**src/rtl/uart_rx_ctrl.sv**
```systemverilog
// UART receive frame controller: sequences start/data/parity/stop bits at the
// latched oversampling ratio and drives sampler, checker and deserializer enables.
module uart_rx_ctrl (
    input  logic       CLK,
    input  logic       RST,
    input  logic       RX_IN,
    input  logic       PAR_EN,
    input  logic [5:0] Prescale,
    input  logic       strt_glitch,
    input  logic       par_err,
    input  logic       stp_err,
    output logic [4:0] edge_cnt,
    output logic [3:0] bit_cnt,
    output logic       dat_samp_en,
    output logic       strt_chk_en,
    output logic       par_chk_en,
    output logic       stp_chk_en,
    output logic       deser_en,
    output logic       data_valid,
    output logic       frame_err
);

    typedef enum logic [2:0] {
        IDLE,
        START,
        DATA,
        PARITY,
        STOP,
        DONE
    } state_t;

    state_t     state;
    logic [5:0] prescale_q;
    logic       err_q;
    logic       bit_end;
    logic       pre_bit_end;

    assign bit_end     = ({1'b0, edge_cnt} == (prescale_q - 6'd1));
    assign pre_bit_end = ({1'b0, edge_cnt} == (prescale_q - 6'd2));

    // Enables are registered alongside the state, so they follow the state being entered.
    function automatic logic [3:0] enables_for(input state_t s);
        case (s)
            START:   enables_for = 4'b1001;
            DATA:    enables_for = 4'b0001;
            PARITY:  enables_for = 4'b0101;
            STOP:    enables_for = 4'b0011;
            default: enables_for = 4'b0000;
        endcase
    endfunction

    always_ff @(posedge CLK or posedge RST) begin
        if (RST) begin
            state      <= IDLE;
            edge_cnt   <= '0;
            bit_cnt    <= '0;
            prescale_q <= '0;
            err_q      <= 1'b0;
            {strt_chk_en, par_chk_en, stp_chk_en, dat_samp_en} <= '0;
            deser_en   <= 1'b0;
            data_valid <= 1'b0;
            frame_err  <= 1'b0;
        end else begin
            deser_en   <= 1'b0;
            data_valid <= 1'b0;
            frame_err  <= 1'b0;
            case (state)
                IDLE, DONE: begin
                    edge_cnt <= '0;
                    bit_cnt  <= '0;
                    if (!RX_IN) begin
                        state      <= START;
                        prescale_q <= Prescale;
                        err_q      <= 1'b0;
                        {strt_chk_en, par_chk_en, stp_chk_en, dat_samp_en} <= enables_for(START);
                    end else begin
                        state <= IDLE;
                        {strt_chk_en, par_chk_en, stp_chk_en, dat_samp_en} <= enables_for(IDLE);
                    end
                end
                START: begin
                    if (bit_end) begin
                        edge_cnt <= '0;
                        if (strt_glitch) begin
                            state   <= IDLE;
                            bit_cnt <= '0;
                            {strt_chk_en, par_chk_en, stp_chk_en, dat_samp_en} <= enables_for(IDLE);
                        end else begin
                            state   <= DATA;
                            bit_cnt <= bit_cnt + 4'd1;
                            {strt_chk_en, par_chk_en, stp_chk_en, dat_samp_en} <= enables_for(DATA);
                        end
                    end else begin
                        edge_cnt <= edge_cnt + 5'd1;
                    end
                end
                DATA: begin
                    if (bit_end) begin
                        edge_cnt <= '0;
                        bit_cnt  <= bit_cnt + 4'd1;
                        if (bit_cnt == 4'd8) begin
                            state <= PAR_EN ? PARITY : STOP;
                            {strt_chk_en, par_chk_en, stp_chk_en, dat_samp_en} <=
                                enables_for(PAR_EN ? PARITY : STOP);
                        end
                    end else begin
                        edge_cnt <= edge_cnt + 5'd1;
                        // Raised one cycle early so the pulse lands on the last oversample.
                        deser_en <= pre_bit_end;
                    end
                end
                PARITY: begin
                    if (bit_end) begin
                        edge_cnt <= '0;
                        bit_cnt  <= bit_cnt + 4'd1;
                        err_q    <= err_q | par_err;
                        state    <= STOP;
                        {strt_chk_en, par_chk_en, stp_chk_en, dat_samp_en} <= enables_for(STOP);
                    end else begin
                        edge_cnt <= edge_cnt + 5'd1;
                    end
                end
                STOP: begin
                    if (bit_end) begin
                        edge_cnt <= '0;
                        bit_cnt  <= '0;
                        {strt_chk_en, par_chk_en, stp_chk_en, dat_samp_en} <= enables_for(IDLE);
                        if (!stp_err && !err_q) begin
                            state      <= DONE;
                            data_valid <= 1'b1;
                        end else begin
                            state     <= IDLE;
                            frame_err <= 1'b1;
                        end
                    end else begin
                        edge_cnt <= edge_cnt + 5'd1;
                    end
                end
                default: begin
                    state    <= IDLE;
                    edge_cnt <= '0;
                    bit_cnt  <= '0;
                    {strt_chk_en, par_chk_en, stp_chk_en, dat_samp_en} <= '0;
                end
            endcase
        end
    end

endmodule

```
**config.mk**
```make
export PLATFORM = asap7
export DESIGN_NAME = uart_rx_ctrl
export DESIGN_NICKNAME = d
export VERILOG_FILES = /design/src/rtl/uart_rx_ctrl.sv
export SDC_FILE = /design/constraint.sdc
export NUM_CORES = 1
export LEC_CHECK = 0
export BUFFER_PORTS_ARGS = -buffer_cell BUFx4_ASAP7_75t_R
export CAP_MARGIN = 20
export CORE_MARGIN = 1
export CORE_UTILIZATION = 58
export CORNER = TC
export CTS_CLUSTER_SIZE = 14
export DETAILED_ROUTE_END_ITERATION = 8
export PLACE_DENSITY = 0.82
export REMOVE_ABC_BUFFERS = 1
export SETUP_SLACK_MARGIN = 5.0
export SLEW_MARGIN = 5
export SYNTH_ARGS = -nofsm -noshare
export SYNTH_HDL_FRONTEND = slang
export SYNTH_SLANG_ARGS = --single-unit
```
**constraint.sdc**
```tcl
# times in ps, capacitances in fF
create_clock -name CLK -period 350 [get_ports CLK]
set_input_delay 35 -clock CLK [delete_from_list [all_inputs] [get_ports CLK]]
set_output_delay 35 -clock CLK [all_outputs]
set_load 1 [all_outputs]
```
Yosys cells after proc, flatten, opt, wreduce, memory -nomap -nowiden:

Cells that the tools add are included.

* flip-flop bits (word level): 26
* input port bits: 13
* logic and storage cells: 101
* output and inout bits: 16

* reduce and logical (&&, ||, !) cells: 16
* bitwise operators: 2
* eq/ne operators: 21
* mux-type cells: 46
* $add $sub $neg: 4

Operators with widths (count)
* 2-to-1 mux 1 bit: 24
* 2-to-1 mux 3 bit: 7
* 2-to-1 mux 4 bit: 4
* case mux 4 bit (4 select lines): 1
* case mux 3 bit (5 select lines): 1
* equality test 3 x 2 -> 1 bit (second input constant): 4
* equality test 5 x 6 -> 1 bit: 2
* != test 2 bit (second input constant): 6
* case mux 4 bit (3 select lines): 1
* 2-to-1 mux 5 bit: 2
* equality test 3 bit (second input constant): 3
* AND reduction 3 bit: 3
* equality test 3 x 1 -> 1 bit (second input constant): 2
* != test 2 x 1 -> 1 bit (second input constant): 3
* case mux 1 bit (3 select lines): 2
* OR reduction 2 bit: 3
* subtractor 6 x 1 -> 6 bit (second input constant): 1
* subtractor 6 x 2 -> 6 bit (second input constant): 1
* adder 5 x 1 -> 5 bit (second input constant): 1
* case mux 1 bit (5 select lines): 1
* AND reduction 5 bit: 1
* adder 4 x 1 -> 4 bit (second input constant): 1
* equality test 4 bit (second input constant): 1
* case mux 1 bit (2 select lines): 2
* other kinds (11): 12

Longest topological paths before layout:

Gate-level depths: netlist of run 1.

* depth after elaboration: 6
* depth in mapped cells: 8
* mapped depth without buffers: 6

Worst setup path before layout of run 1:

No wires, ideal clock.

* kind: register -> register
* start point: register prescale_q[1]
* end point: register bit_cnt[3]
* path buffers: 1
* library setup time: 26.6 ps
* data required time: 323.4 ps
* setup slack: 62.0 ps
* cell stages (with the launch flop): 8
* data arrival time: 261.5 ps
* period minus slack after synthesis: 288.0 ps
* path through: DFFASRHQNx1 BUFx6f AND4x1 AND4x1 AOI21x1 AND2x4 OR5x1 NAND3x1

* word-level cells in the longest chain between the ends: 4
* elaborated cells on any way between the ends: 6
* those cells by class: add/sub: 1; eq/ne: 4; reduce/logical: 1

RTL lines
* from (decl): RTL line 33 `logic [5:0] prescale_q;`
* from (signal assigned): RTL line 73 `prescale_q <= Prescale;`
* subtractor 6 x 1 -> 6 bit *: RTL line 38 `assign bit_end = ({1'b0, edge_cnt} == (prescale_q - 6'd1));`
* equality test 5 x 6 -> 1 bit *: RTL line 38
* != test 2 bit (no source line) or != test 2 x 1 -> 1 bit (tied branches)
* AND reduction 3 bit (no source line) *
* to (signal assigned): RTL line 90 `bit_cnt <= bit_cnt + 4'd1;`
* to (signal assigned): RTL line 100 `bit_cnt <= bit_cnt + 4'd1;`
* to (signal assigned): RTL line 115 `bit_cnt <= bit_cnt + 4'd1;`
* to (decl): RTL line 13 `output logic [3:0] bit_cnt,`

Every way passes the cells marked *; elsewhere a longest branch is shown, timed or not.
A chain may end at the register's enable or synchronous reset.

Worst setup path in the final report of run 1:

Same ends and word-level chain as after synthesis.

==> flow_metrics.tcl, run 1 <==
set metrics [dict create \
    status "finished, final reports clean" \
    drc 0 \
    viasPerCell 6.43 \
    post_cts_resized 0 \
    synth.distinct_cells 32 \
    setup_viol 0 \
    max_freq_ghz 3.10 \
    timing.hold.ws_ps 4.48 \
    total_leakage_power_nw 26.4 \
    first_global_vias 1808 \
    worst_slew_pin_slew_ps 222 \
    period_needed_ps 322 \
    r2r_slack_ps 28 \
    synth_fa_ha_area_share_pct 0 \
    cts.hold.buffers_added 0 \
    critPathArrivalTime_ps 356 \
    synth_compound_area_share_pct 22.3 \
    fin_util_pct 70.5 \
    slew_headroom_pct 30.6 \
    startpoint_type "flip-flop" \
    synthSimpleGateAreaFrac_pct 26.6 \
    ys_async_sr_fraction_pct 100 \
    cts_tree "done" \
    clk_latency_ps 51 \
    core_area_um2 45.9 \
    firstDrtPassIters 2 \
    dr.first_iter.drc_count 37 \
    cts_setup_buffers 0 \
    avgSynthCellArea_um2 0.134 \
    final.setup.tns_ps 0 \
    synthesis.area_um2 27.2 \
    grt_max_degree 27 \
    wl_per_cell_um 1.62 \
    hold_viol_final 0 \
    cts_buffer_depth 2 \
    dr_total_vias 1968 \
    p_int_mw 0.196 \
    pwr-share-comb_pct 55.1 \
    finalMaxSlewViolations 0 \
    power.share.clock_pct 10.6 \
    ir_drop_mv 2.36 \
    m3WireLength_um 258 \
    rows 25 \
    m2_length_um 180 \
    totalWireLength_um 495 \
    initial_core_util_pct 59.3 \
    port_buffers 28 \
    seqPwrFrac_pct 34.3 \
    clock_skew_ps 5.11 \
    p_per_area_nw_per_um2 10000 \
    place.gp.congestion 0.513 \
    syn-instance-count 204 \
    antenna_cells 0 \
    sw_frac_of_total_pct 39.5 \
    layout-drive-gt1-share_pct 35.9 \
    cp-end-kind "flip-flop" \
    die_h_um 8.85 \
    dieArea_um2 78.4 \
    finalCritPeriodShare_pct 92.1 \
    critPathMaxFanout 10 \
    wl_m4_um 41 \
    grt_use_total_pct 8.06 \
    area_growth_pct 19.0 \
    nets 271 \
    max_cap_violations 0 \
    num_io_pins 29 \
    synth_top_cell_by_area "DFFASRHQNx1" \
    ys_dominant_reg_cell "DFFASRHQNx1" \
    overflow 0 \
    hold_class "input port to flip-flop" \
    die_w_um 8.85 \
    yosysWarnings 1 \
    p_sw_mw 0.128 \
    ys_top_cells_by_area "DFFASRHQNx1 (36%), NAND2x1 (6.7%), OA21x2 (6.0%)" \
    synthTopCellsByCount "DFFASRHQNx1 (26), INVx1 (26), NAND2x1 (21), AO21x1 (17), OA21x2 (16)" \
    ant_nets 0 \
    synthXorXnorAreaFrac_pct 7.66 \
    place_hpwl_um 381 \
    htree_levels 1 \
    synth_sequential_area_ratio_pct 36.2 \
    synth_comb_area_leader "simple AND/OR/NAND/NOR gates" \
    clk_pin_slew_ps 42 \
    cts_root_buffer "BUFx2" \
    cts_sinks 26 \
    rsz0062_at_grt "false" \
    cts_made_buffers 3 \
    grt_pass1_wl_um 801 \
    yosysTopAreaCellShare_pct 36.2 \
    required_ps 383 \
    yosys_register_bits 26 \
    critical_path_class "flip-flop to flip-flop" \
]
## layer usage
metal / GRT usage, % / part of all wire [%] / up-vias
M7: 0 / 0 / -
M6: 0 / 0 / 0
M5: 2.51 / 2.8 / 0
M4: 2.08 / 8.3 / 18
M3: 17.5 / 52 / 99
M2: 16.8 / 36 / 1078
M1: - / - / 773
## cells in the final DEF, fill, tap and decap left out, types with 2 or more instances in the layout
cell type,count
OR4x1,4
NOR2x1,3
NOR3x1,2
OA21x2,16
BUFx4,28
BUFx2,3
TIEHIx1,26
OR2x2,4
DFFASRHQNx1,26
OAI21x1,2
NAND2x2,2
AOI211x1,2
XNOR2x2,8
AO21x1,17
AND3x1,8
OR3x1,10
AND2x2,11
OA31x2,3
NAND2x1,21
AO221x1,2
AND4x1,7
AOI21x1,5
BUFx3,3
INVx1,26
XOR2x2,5
OA211x2,5
## power groups by stage
stage / combinational [mW] / sequential [mW] / clock (mW)
detailed placement: 0.178 / 0.113 / 0
CTS: 0.179 / 0.111 / 0.0348
global route: 0.186 / 0.112 / 0.0371
finish: 0.178 / 0.111 / 0.0344
global placement: 0.177 / 0.113 / 0
floorplan: 0.143 / 0.110 / 0
## through the flow
| stage | setup WS, ps | cells | power (mW) | area [um2] |
|---|---|---|---|---|
| after floorplan | 38.6 | 222 | 0.253 | 27.6 |
| after global placement | 34.6 | 303 | 0.290 | 32.2 |
| after detailed placement | 31.4 | 303 | 0.291 | 32.2 |
| after CTS | 27.2 | 306 | 0.324 | 32.4 |
| after global routing | 17.2 | 306 | 0.335 | 32.4 |
| final | 27.8 | 306 | 0.324 | 32.4 |
## critical path: stages, from the launching register on
cell and delay [ps]:
DFFASRHQNx1 100, AND4x1 46, AND4x1 35, AOI21x1 23, AND2x4 35, OR5x1 49, NAND3x1 15
## cells by family (layout without fill, tap and decap cells)
group / after synthesis / in the layout
AO/OA/AOI/OAI: 54 / 54
XOR/XNOR: 13 / 13
buffers and inverters: 34 / 61
flip-flops: 26 / 26
other: 1 / 26
AND/OR/NAND/NOR: 76 / 76
## path summary, 6_finish.rpt
kind	end	start	cells after the start
worst max-delay path	bit_cnt[3]$_DFFE_PP0P_	prescale_q[1]$_DFFE_PP0P_	6
worst min-delay path	prescale_q[4]$_DFFE_PP0P_	Prescale[4]	2
worst max register to register	bit_cnt[3]$_DFFE_PP0P_	prescale_q[1]$_DFFE_PP0P_	6
worst min register to register	bit_cnt[0]$_DFFE_PP0P_	bit_cnt[0]$_DFFE_PP0P_	1
max in group asynchronous	edge_cnt[2]$_DFF_PP0_	RST	2
min in group asynchronous	prescale_q[5]$_DFFE_PP0P_	RST	2
## flip-flops by register name (all words and copies together), names as in the netlist
signal and count:
state 3, bit_cnt 4, dat_samp_en 1, strt_chk_en 1, frame_err 1, data_valid 1, deser_en 1, prescale_q 6
err_q 1, edge_cnt 5, par_chk_en 1, stp_chk_en 1
## area by class of cell
class / instances / area, um2
well taps: 50 / 1.46
fillers: 268 / 13.5
tie cells: 26 / 1.14
repair buffers: 31 / 3.12
flip-flops and latches: 26 / 9.86
multi-input cells: 143 / 15.4
inverters: 27 / 1.20
clock buffers: 3 / 0.219
Power figures use the tool's default switching activity.
==> inputs of run 2 (changes only) <==
Settings changed: CORE_UTILIZATION 58 to 52, PLACE_DENSITY 0.82 to 0.89.
Clock period 350 ps to 290 ps, I/O delays scaled along.
==> flow_metrics.tcl, run 2 (synthesis gave the netlist of run 1 again) <==
set metrics [dict create \
    fillers 230 \
    min_from "stp_err" \
    critical_path_class "flip-flop to flip-flop" \
    regArea_um2 9.86 \
    multi_input_area_um2 15.5 \
    hold_path_end "frame_err$_DFF_PP0_" \
    setup_viol 2 \
    first_global_vias 2028 \
    htree_levels 1 \
    clock_skew_ps 6.13 \
    cpMostUsedCell "AND4x1" \
    required_ps 325 \
    grt_pass1_wl_um 894 \
    cpLargestDelayFamily "simple AND/OR/NAND/NOR gates" \
    ant_nets 0 \
    total_leakage_power_nw 31.5 \
    r2r_slack_ps -2 \
    violations "negative setup slack" \
    timing.final.ws_setup_ps -2.43 \
    slew_headroom_pct 29.7 \
    viasPerCell 6.30 \
    totalWireLength_um 545 \
    crit_chain "AND4x1 > AND4x1 > AOI21x1 > AND2x4 > OR5x1 > NAND3x1" \
    die_h_um 9.24 \
    place.gp.congestion 0.563 \
    fin_area_um2 35.7 \
    cts_tree "done" \
    core_area_um2 50.4 \
    max_cap_violations 0 \
    cts_made_buffers 3 \
    reg2reg_depth 6 \
    overflow 0 \
    status "complete, but fails checks" \
    r2r-end "bit_cnt[3]$_DFFE_PP0P_" \
    final.setup.tns_ps -3.75 \
    most-common-layout-cells "BUFx4 (28), BUFx3 (27), INVx1 (26), DFFASRHQNx1 (26), TIEHIx1 (26)" \
    rows 26 \
    rsz0062_at_grt "true" \
    max_stage_delay_ps 84 \
    hold_viol_final 0 \
    worst_slew_pin_slew_ps 225 \
    die_w_um 9.24 \
    critPathArrivalTime_ps 327 \
    startpoint_type "flip-flop" \
    cp-end-kind "flip-flop" \
    largest_reg_flops 6 \
    max_freq_ghz 3.42 \
    hold_class "input port to flip-flop" \
    cp.depth 6 \
    dr.first_iter.drc_count 31 \
    dieArea_um2 85.3 \
    nets 304 \
    initial_core_util_pct 54.0 \
    period_needed_ps 292 \
    cts_sinks 26 \
    finalMaxSlewViolations 0 \
    grt_max_degree 27 \
    port_buffers 28 \
    cts_buffer_depth 2 \
    grt_use_total_pct 7.98 \
    num_io_pins 29 \
    drc 0 \
    firstDrtPassIters 4 \
    largest-register "prescale_q" \
    cts_root_buffer "BUFx2" \
    critPathSlowestCell "DFFASRHQNx1" \
    clk_latency_ps 52 \
    antenna_cells 0 \
    fin_util_pct 70.8 \
    layout-drive-gt1-share_pct 43.8 \
    dr_total_vias 2153 \
    ir_drop_mv 3.32 \
    layout_commonest_cell "BUFx4" \
    worstReg2RegStart "prescale_q[1]$_DFFE_PP0P_" \
    dpl-instance-area_um2 34.0 \
    area_growth_pct 31.0 \
    wl_per_cell_um 1.59 \
    critPathMaxFanout 8 \
    p_per_area_nw_per_um2 12800 \
    whs_path_depth 2 \
    top_regs "prescale_q x6, edge_cnt x5, bit_cnt x4" \
    place_hpwl_um 417 \
    clk_pin_slew_ps 46 \
    finalCritPeriodShare_pct 101 \
    cp_num_buf_inv 0 \
]
-- run 2: changes by cell type in the layout (fill, tap and decap cells not counted), sizes merged --
cell	delta
BUF	+34
-- run 2: how the worst max path moves through the flow --
stage / from / endpoint / slack (ps)
after floorplan: state[0]$_DFFE_PP0P_ / dat_samp_en$_DFFE_PP0P_ / -21
after global routing: prescale_q[1]$_DFFE_PP0P_ / bit_cnt[3]$_DFFE_PP0P_ / -10
final: prescale_q[1]$_DFFE_PP0P_ / bit_cnt[3]$_DFFE_PP0P_ / -2
after global placement: prescale_q[1]$_DFFE_PP0P_ / bit_cnt[3]$_DFFE_PP0P_ / 3
after CTS: prescale_q[1]$_DFFE_PP0P_ / bit_cnt[3]$_DFFE_PP0P_ / -3
after detailed placement: prescale_q[1]$_DFFE_PP0P_ / bit_cnt[3]$_DFFE_PP0P_ / -2
-- run 2: routing by layer --
layer,vias to the layer above,part of all wire (%),track usage (%),wire length [um]
M2,1164,35,16.7,190
M5,0,3.3,1.99,18
M1,840,-,-,-
M7,-,0,0,0
M4,19,8.6,2.47,47
M3,130,53,17.3,288
M6,0,0,0,0
-- run 2: power breakdown --
part | leakage [nW] | switching, mW | total [mW] | internal, mW
Sequential | 4.50 | 0.0177 | 0.123 | 0.105
Clock | 0.443 | 0.0331 | 0.0555 | 0.0223
Combinational | 26.5 | 0.119 | 0.278 | 0.159
-- run 2: metrics by stage --
| stage | setup slack [ps] | hold WS (ps) | std cells | total power [mW] |
|---|---|---|---|---|
| after floorplan | -21.4 | 39.7 | 222 | 0.306 |
| after global placement | 3.49 | 63.6 | 324 | 0.382 |
| after detailed placement | -2.19 | 63.8 | 324 | 0.384 |
| final | -2.43 | 7.52 | 342 | 0.456 |
| after global routing | -10.4 | 6.70 | 342 | 0.469 |
| after CTS | -3.47 | 8.24 | 338 | 0.445 |
-- run 2: layout make-up --
| class | count | share of cell area, % |
|---|---|---|
| tap | 52 | 4.25 |
| inverter | 27 | 3.35 |
| multi-input combinational | 143 | 43.4 |
| sequential | 26 | 27.6 |
| clock buffer | 4 | 1.10 |
| timing repair buffer | 64 | 17.1 |
| tie | 26 | 3.19 |
-- run 2: timing repair --
item | in CTS | in global routing
endpoints found under the hold margin | 6 | 0
pin swaps | 7 | 9
gates resized for setup | 1 | 2
hold buffers | 6 | 0
setup buffers | 4 | 4
endpoints found under the setup margin | 8 | 16
==> inputs of run 3 (changes only) <==
Settings changed: CORE_ASPECT_RATIO set to 0.6, CTS_CLUSTER_DIAMETER set to 50.
==> flow_metrics.tcl, run 3 (synthesis gave the netlist of run 1 again) <==
set metrics [dict create \
    ant_nets 0 \
    grt_use_m3_pct 16.1 \
    hold_class "input port to async pin" \
    top_regs "prescale_q x6, edge_cnt x5, bit_cnt x4" \
    grt_pass1_wl_um 958 \
    viasPerCell 6.70 \
    largest-register "prescale_q" \
    htree_levels 1 \
    pre_cts_slack_ps -2.19 \
    fin_area_um2 35.2 \
    ir_drop_mv 5.12 \
    cts_sinks 26 \
    grt_use_m2_pct 22.6 \
    critPathArrivalTime_ps 320 \
    cts_tree "done" \
    overflow 0 \
    place.gp.congestion 0.587 \
    grt_max_degree 27 \
    hold_viol_final 0 \
    final.setup.tns_ps 0 \
    nets 303 \
    multi_input_area_um2 15.5 \
    cts_made_buffers 3 \
    totalWireLength_um 582 \
    cts_root_buffer "BUFx2" \
    slew_headroom_pct 74.4 \
    layout-drive-gt1-share_pct 43.6 \
    required_ps 326 \
    p_per_area_nw_per_um2 13200 \
    dp.cells 314 \
    critPathMaxFanout 8 \
    largest_reg_flops 6 \
    setup_viol 0 \
    max_freq_ghz 3.53 \
    initial_core_util_pct 54.3 \
    place_hpwl_um 459 \
    critical_path_class "flip-flop to flip-flop" \
    status "finished, final reports clean" \
    drc 0 \
    clk_latency_ps 54 \
    firstDrtPassIters 2 \
    cts_buffer_depth 2 \
    clock_skew_ps 7.83 \
    wl_per_cell_um 1.77 \
    startpoint_type "flip-flop" \
    rsz0062_at_grt "true" \
    grt_use_total_pct 8.61 \
    layout_commonest_cell "BUFx4" \
    timing.hold.ws_ps 4.12 \
    dr_total_vias 2204 \
    port_buffers 28 \
    most-common-layout-cells "BUFx4 (28), INVx1 (26), DFFASRHQNx1 (26), TIEHIx1 (26), BUFx3 (26)" \
    regArea_um2 9.86 \
    worst_slew_pin_slew_ps 81.8 \
    period_needed_ps 283 \
    totalPowerFinal_mw 0.464 \
    fillers 256 \
    total_leakage_power_nw 31.4 \
    stdcell_count 329 \
    dr.first_iter.drc_count 74 \
    dpl-instance-area_um2 33.8 \
    fin_util_pct 70.3 \
    first_global_vias 2022 \
    cp-end-kind "flip-flop" \
    max_cap_violations 0 \
    die_h_um 7.61 \
    core_area_um2 50.2 \
    finalCritPeriodShare_pct 97.7 \
    die_w_um 11.3 \
    rows 20 \
    timing.final.ws_setup_ps 6.56 \
    dieArea_um2 86.3 \
    grt.busiest_layer "M2" \
    antenna_cells 0 \
    finalMaxSlewViolations 0 \
    clk_pin_slew_ps 50 \
    num_io_pins 29 \
    grt.m4_usage_pct 2.68 \
    area_growth_pct 29.4 \
]
-- run 3: final cells by class --
class | instances | share of cell area (%)
sequential | 26 | 28.0
tap | 40 | 3.31
multi-input combinational | 143 | 43.9
inverter | 27 | 3.39
clock buffer | 4 | 1.12
timing repair buffer | 63 | 17.0
tie | 26 | 3.23
-- run 3: routing by layer --
layer / wire, um / vias to the layer above / share of wire [%]
M2: 219 / 1180 / 38
M4: 89 / 16 / 15
M1: - / 838 / -
M7: 0 / - / 0
M6: 0 / 0 / 0
M5: 8 / 0 / 1.4
M3: 265 / 170 / 46
-- run 3: timing repair --
action,in CTS,in global routing
hold buffers,6,0
setup endpoints to repair,8,13
hold endpoints to repair,6,0
setup buffers,4,1
pin swaps,5,16
gates resized for setup,0,3
-- run 3: final timing paths --
check | startpoint | to | slack, ps | cells past startpoint
min reg2reg | bit_cnt[0]$_DFFE_PP0P_ | bit_cnt[0]$_DFFE_PP0P_ | 73 | 2
min in group CLK | stp_err | frame_err$_DFF_PP0_ | 9 | 2
max | prescale_q[1]$_DFFE_PP0P_ | bit_cnt[3]$_DFFE_PP0P_ | 7 | 6
max reg2reg | prescale_q[1]$_DFFE_PP0P_ | bit_cnt[3]$_DFFE_PP0P_ | 7 | 6
max in group asynchronous | RST | par_chk_en$_DFFE_PP0P_ | 254 | 3
min | RST | bit_cnt[1]$_DFFE_PP0P_ | 4 | 3
-- run 3: report_power, final --
group | leakage, nW | switching (mW) | internal, mW
Clock | 0.443 | 0.0340 | 0.0223
Sequential | 4.50 | 0.0166 | 0.105
Combinational | 26.5 | 0.123 | 0.162
Total | 31.4 | 0.174 | 0.290
-- run 3: critical path, cell delays in order, from the launching register on --
cell	delay (ps)
DFFASRHQNx1	82
AND4x1	42
AND4x1	36
AOI21x1	20
AND2x4	29
OR5x1	43
NAND3x1	15
